===== src/rtl/fma16_pkg.sv =====
// fma16_pkg: shared constants, unpacked operand record and FSM states for the fp16 FMA front end
package fma16_pkg;
  localparam int BIAS = 15;
  localparam int EXP_MAX = 31;
  localparam int SE_W = 7;
  localparam int FLG_ZERO = 0;
  localparam int FLG_INF = 1;
  localparam int FLG_NAN = 2;
  localparam int FLG_SNAN = 3;
  typedef struct packed {
    logic s;
    logic [SE_W-1:0] e;
    logic [10:0] m;
    logic [3:0] flags;
  } unpacked_t;
  typedef enum logic [1:0] {IDLE, NORM, DONE} state_t;
  function automatic logic [3:0] lzc11(input logic [10:0] v);
    lzc11 = 4'd11;
    for (int i = 0; i < 11; i++)
      if (v[i]) lzc11 = 4'(10 - i);
  endfunction
endpackage


===== src/rtl/fma16_classify.sv =====
// fma16_classify: field split and classification of one binary16 operand
module fma16_classify import fma16_pkg::*; #(
  parameter int BIAS = 15
) (
  input  logic [15:0] a,
  output unpacked_t   u,
  output logic        sub
);
  localparam logic [4:0] EMAX = 5'(2 * BIAS + 1);
  logic [4:0] ex;
  logic [9:0] f;
  logic top, fz;
  assign ex = a[14:10];
  assign f = a[9:0];
  assign top = ex == EMAX;
  assign fz = f == 10'd0;
  always_comb begin
    u.s = a[15];
    u.e = ex == 5'd0 ? SE_W'(!fz) : SE_W'(ex);
    u.m = (ex == 5'd0 || top) ? {1'b0, f} : {1'b1, f};
    u.flags[FLG_ZERO] = ex == 5'd0 && fz;
    u.flags[FLG_INF] = top && fz;
    u.flags[FLG_NAN] = top && !fz;
    u.flags[FLG_SNAN] = top && !fz && !f[9];
    sub = ex == 5'd0 && !fz;
  end
endmodule


===== src/rtl/fma16_unpack.sv =====
// fma16_unpack: binary16 operand unpack/normalize front end; FMA16_UNPACK_FAST_NORM_EN selects single-cycle normalization
module fma16_unpack import fma16_pkg::*; #(
  parameter int SE_W = 7,
  parameter int BIAS = 15
) (
  input  logic            clk,
  input  logic            reset_n,
  input  logic            in_valid,
  output logic            in_ready,
  input  logic [15:0]     x,
  input  logic [15:0]     y,
  input  logic [15:0]     z,
  output logic            out_valid,
  input  logic            out_ready,
  output logic            xs,
  output logic            ys,
  output logic            zs,
  output logic [SE_W-1:0] xe,
  output logic [SE_W-1:0] ye,
  output logic [SE_W-1:0] ze,
  output logic [10:0]     xm,
  output logic [10:0]     ym,
  output logic [10:0]     zm,
  output logic [3:0]      xflags,
  output logic [3:0]      yflags,
  output logic [3:0]      zflags
);
  state_t state, state_n;
  unpacked_t r [3];
  unpacked_t r_n [3];
  unpacked_t c [3];
  logic [15:0] op [3];
  logic [2:0] cn, mark, mark_n;
  logic take;
  assign op = '{x, y, z};
  for (genvar g = 0; g < 3; g++) begin : g_cls
    fma16_classify #(.BIAS(BIAS)) u_cls (.a(op[g]), .u(c[g]), .sub(cn[g]));
  end
  assign in_ready = reset_n && (state == IDLE || (state == DONE && out_ready));
  assign take = in_valid && in_ready;
  assign out_valid = state == DONE;
  always_comb begin
    r_n = r;
    mark_n = mark;
    if (take) begin
      r_n = c;
      mark_n = cn;
    end else if (state == NORM) begin
      for (int i = 0; i < 3; i++) begin
`ifdef FMA16_UNPACK_FAST_NORM_EN
        if (mark[i]) begin
          r_n[i].m = r[i].m << lzc11(r[i].m);
          r_n[i].e = r[i].e - SE_W'(lzc11(r[i].m));
        end
        mark_n[i] = 1'b0;
`else
        if (mark[i] && !r[i].m[10]) begin
          r_n[i].m = r[i].m << 1;
          r_n[i].e = r[i].e - SE_W'(1);
        end
        mark_n[i] = mark[i] && !r_n[i].m[10];
`endif
      end
    end
  end
  // a fresh capture overrides everything, including a DONE that is being drained
  assign state_n = take ? (|cn ? NORM : DONE) :
                   state == NORM ? (|mark_n ? NORM : DONE) :
                   (state == DONE && out_ready) ? IDLE : state;
  always_ff @(posedge clk) begin
    if (!reset_n) begin
      state <= IDLE;
      r <= '{default: '0};
      mark <= 3'd0;
    end else begin
      state <= state_n;
      r <= r_n;
      mark <= mark_n;
    end
  end
  assign {xs, xe, xm, xflags} = r[0];
  assign {ys, ye, ym, yflags} = r[1];
  assign {zs, ze, zm, zflags} = r[2];
endmodule


===== config.mk =====
export PLATFORM = ihp-sg13g2
export DESIGN_NAME = fma16_unpack
export DESIGN_NICKNAME = d
export VERILOG_FILES = /design/src/rtl/fma16_pkg.sv /design/src/rtl/fma16_classify.sv /design/src/rtl/fma16_unpack.sv
export SDC_FILE = /design/constraint.sdc
export NUM_CORES = 1
export LEC_CHECK = 0
export ABC_AREA = 1
export BUFFER_PORTS_ARGS = -buffer_cell sg13g2_buf_2
export CAP_MARGIN = 15
export CORE_UTILIZATION = 48
export CTS_CLUSTER_SIZE = 8
export DETAILED_ROUTE_END_ITERATION = 6
export GPL_TIMING_DRIVEN = 0
export PLACE_DENSITY = 0.78
export SLEW_MARGIN = 15
export SYNTH_ARGS = -nofsm -noshare
export SYNTH_HDL_FRONTEND = slang
export SYNTH_SLANG_ARGS = --single-unit

===== constraint.sdc =====
create_clock -name clk -period 1 [get_ports clk]
set_input_delay 0.2 -clock clk [delete_from_list [all_inputs] [get_ports clk]]
set_output_delay 0.2 -clock clk [all_outputs]
set_load 0.05 [all_outputs]

# --- After elaboration in Yosys (flattened, before gate mapping) ---
# Cells that the tools add are included.
classes:
  n_eq_ne: 5
  reduce_logical: 57
  n_addsub: 3
  muxes: 28
ops:
  columns: ["operator", "count"]
  rows:
  - ["18-bit two-way mux", 15]
  - ["11-bit two-way mux", 3]
  - ["10-bit logical NOT", 3]
  - ["1-bit logical AND", 24]
  - ["7-bit by 1-bit subtractor with 7-bit output, second input constant", 3]
  - ["5-bit == test, second input constant", 3]
  - ["5-bit logical NOT", 3]
  - ["5-bit two-way mux", 3]
  - ["1-bit logical NOT", 12]
  - ["2-bit two-way mux", 5]
  - ["2-bit nonzero test", 4]
  - ["3-bit two-way mux", 2]
  - ["2-bit AND reduction", 3]
  - ["3-bit OR reduction", 2]
  - ["1-bit logical OR", 4]
  - ["3-bit nonzero test", 1]
  - ["2-bit by 1-bit == test with 1-bit output, second input constant", 1]
  - ["2-bit == test, second input constant", 1]
  - ["2-bit logical NOT", 1]
totals:
  reg_bits: 74
  out_inout_bits: 71
  wordCells: 110
  input_bits: 52

# --- Logic depth before layout (Yosys ltp) ---
# Gate-level depths: netlist (run 1).
depth:
  depth_word: 14
  mapped_depth: 11

# --- By module ---
# A second synthesis (run 1) with hierarchy kept.
unflattened:
  cells_unflattened: 566
  hier_area_um2: 8208.2
by_module_without_submodules:
  columns: ["module", "seq_area_each_um2", "cells_per_inst", "area_each_um2", "n_inst"]
  rows:
  - ["fma16_unpack", 3625.2, 431, 7081.5, 1]
  - ["fma16_classify", 0.0, 45, 375.6, 3]

# --- Worst setup path after synthesis (run 1) ---
# No wires, ideal clock.
synth_timing:
  kind: "flip-flop to flip-flop"
  startpoint: "reg r, in the netlist ze[0]"
  endpoint: "reg r, in the netlist ze[6]"
  setup_slack_ns: -0.188
  arrival_time_ns: 1.065
  path_stages_with_launch: 10
  synth_period_minus_slack_ns: 1.188
  required_time_ns: 0.877
  path_cell_list: "dfrbpq_1 nor3_1 inv_1 nor2_1 inv_1 nor2_1 inv_1 nor3_1 xnor2_1 nor2_1"
synth_between:
  elab_chain_cells: 6
synth_rtl:
  columns: ["element", "line_no", "text"]
  rows:
  - ["start, declared", "fma16_unpack.sv:29", "unpacked_t r [3];"]
  - ["start signal, assigned", "fma16_unpack.sv:77", "r <= r_n;"]
  - ["7-bit by 1-bit subtractor with 7-bit output", "fma16_unpack.sv:59", "r_n[i].e = r[i].e - SE_W'(1);"]
  - ["18-bit two-way mux", "fma16_unpack.sv:57", "if (mark[i] && !r[i].m[10]) begin"]
  - ["18-bit two-way mux", "fma16_unpack.sv:48", "end else if (state == NORM) begin"]
  - ["18-bit two-way mux", "fma16_unpack.sv:45", "if (take) begin"]
  - ["18-bit two-way mux", "fma16_unpack.sv:48", null]
  - ["18-bit two-way mux", "fma16_unpack.sv:45", null]
# Every way passes these cells. The select of a mux whose other input is x is not followed.
# A chain may end at the register's enable or synchronous reset.

# --- Worst setup path after layout (run 1) ---
layout_timing:
  startpoint: "reg state[0]"
  endpoint: "reg state[0]"
layout_between:
  elab_chain_cells: 10
  elab_cells_between_ends: 14
layout_rtl:
  columns: ["element", "line_no", "text"]
  rows:
  - ["start, declared", "fma16_unpack.sv:28", "state_t state, state_n;"]
  - ["start signal, assigned", "fma16_unpack.sv:76", "state <= state_n;"]
  - ["2-bit == test", "fma16_unpack.sv:39, fma16_unpack.sv:69", null]
  - ["1-bit logical AND", "fma16_unpack.sv:39, fma16_unpack.sv:69", null]
  - ["1-bit logical OR", "fma16_unpack.sv:39", "assign in_ready = reset_n && (state == IDLE || (state == DONE && out_ready));"]
  - ["1-bit logical AND", "fma16_unpack.sv:39", null]
  - ["1-bit logical AND", "fma16_unpack.sv:40", "assign take = in_valid && in_ready;"]
  - ["3-bit two-way mux", "fma16_unpack.sv:45", null]
  - ["3-bit OR reduction", "fma16_unpack.sv:68", "state == NORM ? (|mark_n ? NORM : DONE) :"]
  - ["2-bit two-way mux (2 in a row)", "fma16_unpack.sv:68", null]
  - ["2-bit two-way mux", "fma16_unpack.sv:67", "assign state_n = take ? (|cn ? NORM : DONE) :"]
# Several ways; a longest one is shown, not always the timed one.

==> impl.org, run 1 <==
** Yosys
- Summing the sequential cell areas from Yosys gives approximately half of the chip area.
- Number of warnings issued by yosys :: 1
- The synthesized design contains 74 register bits.
- Among all flip-flop cells after synthesis, the most frequent one is sg13g2_dfrbpq_1.
- Post-synthesis average cell area :: between 15 and 20 µm²
- Synthesis produced 471 cells.
- The synthesized netlist contains 28 unique library cells.
- Summing every instance area after synthesis gives around 0.0071 mm².

** Global routing
- For this run the aggregate overflow at the end of global routing stands at 0.
- Global-route wire length before repair :: 31500 µm
- Gr usage total :: ~12%
- The number of global-route vias before repair came to 4555.
- Initial antenna violation count :: 0
- Largest net degree at the start of global routing :: 17

** Power
- Cell area power density :: between 900 and 1000 mW/mm²
- Static power due to leakage :: roughly 300 nW
- Largest vdd supply drop :: roughly 0.025 V

** Critical path
- For the worst setup path, the data required time is between 1 and 1.5 ns.
- Category of the worst setup path launch point :: register
- Endpoint class of the critical path :: register
- Critical path type :: reg -> reg
- In this run the worst path has a maximum fanout of 4.
- Worst path arrival time :: 1.54 ns

** Drt
- Using the TritonRoute via totals, the vias-per-cell ratio works out to between 6 and 7.
- For this block, wires on Metal2 add up to between 10000 and 15000 µm.
- Overall routed net length :: 25300 µm
- Routed Antenna Nets :: 0
- Across all layers, the routed design uses 5070 vias.
- First-pass detailed-route iteration total :: 7
- Dividing the detail-routed wire length by the instance count gives around 32 µm.
- For this run, design rule violations remaining after detail routing come to 2.
- Wire length on Metal3 :: between 9000 and 10000 µm
- The highest layer touched by signal routing is Metal5.
- The routed design uses around 3600 µm of Metal4 wire.
- Initial drt markers :: around 530

** CTS
- The cell sitting at the root of the clock tree is a sg13g2_buf_4.
- CTS built an H-tree with a depth of 4.
- TritonCTS built the clock tree.
- Clock latency on the worst-skew pair :: 0.36 ns
- Clock-pin slew was measured on the worst setup and hold paths at roughly 0.04 ns.
- Max Buffers Root-to-Sink :: 2
- In this run, CTS created clock tree buffers numbering 17.
- CTS saw 74 sinks.
- Hold buffers post-CTS :: 0

** STA
- For the finished layout, the period the worst path requires is roughly 1.3 ns.
- Max-fanout violation count :: 1
- Final count of negative-setup-slack endpoints :: 76
- The final-report max-slew violation count was 0.
- Relative slew slack :: ~86%
- Setup slack on the critical path of the routed design comes to -0.305 ns.
- Achievable frequency :: between 700 and 800 MHz
- Number of endpoints with negative hold slack in the final report :: 0
- Setup repair after global routing could not meet its margin everywhere.
- Portion of the clock cycle consumed by the worst path in the final layout :: 131%
- At the pin with the least slew margin, the transition time is roughly 0.35 ns.
- Hold is met by between 0.01 and 0.015 ns.
- For the final database, setup skew stands at ~0.016 ns.

** Placement
- Timing analysis after detailed placement gives a worst setup slack of -0.696 ns.
- Hpwl dp :: 14900 µm
- During placement, the flow inserted port buffers numbering 121.
- The congestion estimate from routability-driven global placement came to ~0.55.

** Floorplan
- The floorplan step defined a die boundary enclosing around 0.025 mm².
- The floorplan step set the die width to approximately 160 µm.
- The floorplan step defined a core boundary enclosing approximately 0.014 mm².
- The design received a total of 0 well taps at floorplan.
- Number of primary I/O pins :: ~120
- The initialized floorplan defines 31 standard-cell rows.
- Initial standard-cell utilization of the core :: about half
- Measured along the y axis, the die boundary spans 157 µm.

** Job
- Maximum Capacitance Violations :: 0

** Hold path
- In this run the worst hold path is classified as in -> reg.

** Status
- Violations in the final reports :: DRC, fanout limit, setup timing
- The run finished, with violations left.

** Final layout
- P&R area growth vs syn :: 61.8%
- Of the cells placed in the final design, the portion with a size suffix greater than 1 is between 30% and 40%.
- Count of inserted antenna diode cells :: 0
- In the final layout, the multi-input gates occupy ~0.0032 mm².
- Summing all flip-flop and latch instances after layout gives 0.00365 mm².
- Counting the fill cells in the layout gives 485.
- Layout net count :: roughly 820
-- cell usage after synthesis, types with 4 or more instances --
cell type	n	area (µm²)
sg13g2_dfrbpq_1	74	3630
sg13g2_nor2_1	58	421
sg13g2_a21oi_1	57	517
sg13g2_nand2_1	51	370
sg13g2_o21ai_1	49	445
sg13g2_inv_1	45	245
sg13g2_a22oi_1	40	434
sg13g2_nand3_1	23	209
sg13g2_buf_2	10	90.7
sg13g2_buf_1	9	65.3
sg13g2_nor3_1	8	72.6
sg13g2_nor2b_1	7	63.5
sg13g2_buf_8	5	118
sg13g2_xor2_1	5	72.6
sg13g2_a221oi_1	4	58.1
sg13g2_xnor2_1	4	58.1
-- cell usage in the layout (no fill, tap or decap), types with 14 or more instances in the layout --
cell / count
sg13g2_nand2_2: 23
sg13g2_dfrbpq_1: 60
sg13g2_nor2_2: 23
sg13g2_nand3_1: 23
sg13g2_buf_16: 24
sg13g2_nor2_1: 37
sg13g2_a21oi_1: 43
sg13g2_dfrbpq_2: 14
sg13g2_tiehi: 74
sg13g2_o21ai_1: 49
sg13g2_a22oi_1: 40
sg13g2_nand2_1: 31
sg13g2_inv_1: 41
sg13g2_buf_1: 52
sg13g2_a21oi_2: 14
sg13g2_buf_8: 45
sg13g2_buf_2: 127
-- path summary, 6_finish.rpt --
| kind | from | end | slack, ns | cells after the start |
|---|---|---|---|---|
| hold reg to reg | ys$_SDFFE_PN0P_ | ys$_SDFFE_PN0P_ | 0.29 | 2 |
| setup reg to reg | state[0]$_SDFFE_PN0P_ | state[0]$_SDFFE_PN0P_ | -0.31 | 10 |
| hold / removal | reset_n | ys$_SDFFE_PN0P_ | 0.01 | 3 |
| setup / recovery | state[0]$_SDFFE_PN0P_ | state[0]$_SDFFE_PN0P_ | -0.31 | 10 |
-- power by group --
| group | switching, W | internal (W) |
|---|---|---|
| registers | 0.000239 | 0.00452 |
| clock network | 0.000917 | 0.00132 |
| logic | 0.00202 | 0.00167 |
-- registers in the layout (all words and copies together) (netlist names) --
register / count
ze: 7
xs: 1
ys: 1
ye: 7
ym: 11
yflags: 4
zs: 1
xm: 11
state: 2
xflags: 4
xe: 7
mark: 3
zm: 11
zflags: 4
-- layout make-up --
cell class / count / area share (%)
multi-input combinational: 323 / 27.9
clock buffer: 25 / 3.91
buffer: 23 / 4.66
timing repair buffer: 207 / 24.3
sequential: 74 / 31.7
clock inverter: 6 / 0.284
tie: 74 / 4.66
inverter: 47 / 2.66
-- what timing repair did --
item | CTS | global route
resized for setup | 149 | 62
cloned | 0 | 0
setup buffers | 49 | 19
pin swaps | 43 | 49
setup endpoints to repair | 76 | 78
-- per-layer routing --
| layer | GRT usage [%] | vias up |
|---|---|---|
| Metal1 | - | 2197 |
| Metal2 | 30.9 | 2398 |
| Metal3 | 16.4 | 464 |
| Metal4 | 0.742 | 11 |
| Metal5 | 0 | - |
-- kinds of logic (layout without fill, tap and decap cells) --
group                     after synthesis  after routing  synth area share (%)
and+or+nand+nor                       164            164                  18.8
buffers and inverters                  73            308                  7.90
other                                   1             74                 0.102
xor gates and xnor gates                9              9                  1.84
DFF                                    74             74                  50.9
AOI/OAI and AO/OA                     150            150                  20.4
-- critical path, stage by stage, from the launching register on --
cell and delay, ns:
sg13g2_dfrbpq_2 0.22, sg13g2_inv_4 0.04, sg13g2_nand2_2 0.07, sg13g2_nor3_2 0.16
sg13g2_buf_2 0.16, sg13g2_nand2_2 0.09, sg13g2_nor2_2 0.12, sg13g2_nor2_2 0.09
sg13g2_nand3_1 0.06, sg13g2_nand2_1 0.08, sg13g2_a21oi_1 0.09
-- per-stage QoR --
| step | utilization (%) | instance area [µm²] | TNS (ns) | total power [W] | std cells |
|---|---|---|---|---|---|
| detailed placement | 63.9 | 9090 | -38.22 | 0.00707 | 691 |
| floorplan | - | 7800 | -0.137 | 0.00630 | 544 |
| finish | 81.0 | 11500 | -13.97 | 0.0107 | 779 |
| global placement | 62.6 | 8900 | -13.51 | 0.00694 | 665 |
| global route | 81.0 | 11500 | -16.45 | 0.0110 | 779 |
| CTS | 77.8 | 11100 | -5.31 | 0.0102 | 767 |
Note: power is estimated with default switching activity, not from simulation.
==> run 2, diff against run 1 <==
--- a/config.mk
+++ b/config.mk
@@ -12,7 +12,8 @@
 export CTS_CLUSTER_SIZE = 8
 export DETAILED_ROUTE_END_ITERATION = 6
 export GPL_TIMING_DRIVEN = 0
-export PLACE_DENSITY = 0.78
+export PLACE_DENSITY = 0.79
+export REMOVE_ABC_BUFFERS = 1
 export SLEW_MARGIN = 15
 export SYNTH_ARGS = -nofsm -noshare
 export SYNTH_HDL_FRONTEND = slang
==> impl.org, run 2 (synthesized netlist as in run 1, its figures left out) <==
** Status
- Result of the run :: finished, violations left
- The final reports fail on fanout limit, setup timing.

** STA
- Portion of the clock cycle consumed by the worst path in the final layout :: 135% (+4.9 points)
- The transition time at the pin with the least slew margin was 0.290 ns (-0.0561 ns).
- The count of endpoints failing setup in the final report came to 74 (-2.6%).
- Time the worst path needs with I/O delays and setup :: 1.35 ns (+0.0487 ns)
- WHS :: 0.0403 ns (+0.0278 ns)
- Max-fanout violation count :: 1 (unchanged)
- Setup ws final :: -0.354 ns (-0.0487 ns)
- TNS Setup :: -12.19 ns (+1.78 ns)
- The number of endpoints with negative hold slack in the final report is 0 (unchanged).
- The final-report max-slew violation count came to 0 (unchanged).
- The final setup skew is 0.00876 ns (-0.00721 ns).
- Achievable frequency :: 739 MHz (-3.6%)
- The relative max-transition margin was 88.4% (+2.2 points).
- RSZ-0062 raised after global routing :: yes

** Placement
- Final weighted congestion of routability-driven global placement :: 0.531 (-3.8%)
- Worst setup timing slack at the placement stage :: -1.35 ns (-0.654 ns)
- The total half-perimeter wirelength after legalization and detailed placement came to 13900 µm (-6.4%).
- The total of buffers placed on input and output ports was 122 (+0.83%).

** Power
- Static power due to leakage :: 310 nW (+3.7%)
- The ratio of total power to cell area was 935 mW/mm² (+0.76%).
- The power consumption was 0.0102 W (-4.6%).
- The worst supply voltage drop on vdd was 0.0253 V (-0.23%).

** CTS
- The largest buffer count on any clock path is 2 (unchanged).
- Number of H-tree branching levels :: 4 (unchanged)
- The number of buffers inserted during clock tree synthesis was 17 (unchanged).
- The insertion delay of the later-clocked pin in the worst-skew pair is 0.34 ns (-0.02 ns).
- The clock-pin slew of the registers on the worst-case setup and hold paths came to 0.04 ns (about the same).
- CTS tree :: built
- CTS placed an instance of sg13g2_buf_4 at the clock tree root.
- The clock sink count came to 74 (unchanged).

** Critical path
- Category of the worst setup path launch point :: register
- Worst path arrival time :: 1.57 ns (+0.03 ns)
- Worst Reg2Reg Path Length in Cells :: 11 (+1)
- Worst-path fanout max :: 6 (+2)
- CP required :: 1.22 ns (about the same)
- STA classifies the critical path endpoint as a register.
- The startpoint identified for the worst register-to-register timing path is state[0]$_SDFFE_PN0P_.
- In this run the worst setup path begins at state[0]$_SDFFE_PN0P_.
- The critical path in this run is classified as reg -> reg.

** Job
- Maximum Capacitance Violations :: 0 (unchanged)

** Drt
- The post-route DRC violation count is 0 (-2).
- First-pass detailed-route iteration total :: 5 (-2)
- The total via count in the routed design was 4666 (-8.0%).
- The post-detailed-routing wire length is 21700 µm (-14%).
- The number of vias per cell after detailed routing was 6.08 (-6.7%).
- Routed Antenna Nets :: 0 (unchanged)
- Initial drt markers :: 366 (-31%)
- Routed wire per std cell :: 28.3 µm (-13%)

** Global routing
- The first-pass GRT wire length came to 30100 µm (-4.3%).
- The largest net degree at the start of global routing is 17 (unchanged).
- The number of global-route vias before repair is 4451 (-2.3%).
- Gr usage total :: 10.7% (-0.86 points)
- The number of antenna violations at the first check in global routing was 0 (unchanged).
- The global-route congestion overflow total is 0 (unchanged).

** Final layout
- The number of inserted diodes was 0 (unchanged).
- Compared with the post-synthesis result, the final layout area differs by 53.1%.
- Fraction of layout cells with a size suffix above 1 :: 34.9% (-3.7 points)
- Fin util :: 76.6% (-4.3 points)
- The library cell used most frequently in the layout, excluding fill and tap cells, is sg13g2_buf_2.
- Commonest non-fill, non-tap cells in the layout :: sg13g2_buf_2 (125), sg13g2_tiehi (74), sg13g2_dfrbpq_1 (68)
- The final net count was 816 (-0.37%).
- Fill cell count :: 575 (+19%)

** Floorplan
- The horizontal extent of the die was 157 µm (unchanged).
- The die footprint came to 0.0246 mm² (unchanged).
- Die height :: 157 µm (unchanged)
- The number of I/O pins was 123 (unchanged).
- Initial standard-cell utilization of the core :: 50.0% (unchanged)
- The inserted tap cell count came to 0 (unchanged).
- Floorplan row count :: 31 (unchanged)
- Area inside the core boundary :: 0.0142 mm² (unchanged)

** Hold path
- The worst hold path stage count came to 2 (-1).
- The tightest min-delay check is of the in -> reg type.
- Worst hold start :: z[9]
-- run 2: cell types whose count changed in the layout (fill, tap and decap cells not counted), sizes merged --
cell,change
buf,-11
-- run 2: metal layers --
layer | routed length, µm | global-route usage (%)
Metal4 | 1910 | 0.816
Metal5 | 17 | 0
Metal3 | 8430 | 15.7
Metal2 | 11400 | 27.8
-- run 2: worst paths after layout --
| kind | slack [ns] | to |
|---|---|---|
| max | -0.35 | zm[10]$_SDFFE_PN0P_ |
| min | 0.04 | zflags[3]$_SDFFE_PN0P_ |
| max reg2reg | -0.35 | zm[10]$_SDFFE_PN0P_ |
| min reg2reg | 0.29 | xflags[0]$_SDFFE_PN0P_ |
-- run 2: critical path: stages (launching register included) --
cell	delay, ns
sg13g2_dfrbpq_2	0.22
sg13g2_inv_4	0.04
sg13g2_nand2_2	0.06
sg13g2_nor3_2	0.16
sg13g2_buf_8	0.14
sg13g2_buf_16	0.08
sg13g2_buf_16	0.06
sg13g2_nand2_2	0.04
sg13g2_nor4_2	0.15
sg13g2_inv_1	0.12
sg13g2_nand3_1	0.07
sg13g2_a21oi_1	0.08
-- run 2: stage by stage --
step,area (µm²),std cells
2_1_floorplan,7350,518
3_3_place_gp,8450,640
3_5_place_dp,8760,682
4_1_cts,10500,756
5_1_grt,10900,768
6_report,10900,768
-- run 2: timing repair --
item                       CTS  global route
setup endpoints to repair   76            78
hold buffers                 0             0
pin swaps                   37            45
setup buffers               62            20
gates resized for setup    158            55
-- run 2: report_power, final --
group,switching (W),internal [W]
clock,0.000852,0.00122
sequential,0.000226,0.00451
combinational,0.00188,0.00150
total,0.00295,0.00724
-- run 2: final cells by class --
class | instances | area (µm²) | share of cell area [%]
flip-flops and latches | 74 | 3640 | 33.4
multi-input cells | 323 | 3130 | 28.7
repair buffers | 227 | 2860 | 26.2
tie cells | 74 | 537 | 4.93
clock buffers | 17 | 392 | 3.59
inverters | 47 | 316 | 2.90
clock inverters | 6 | 32.7 | 0.300
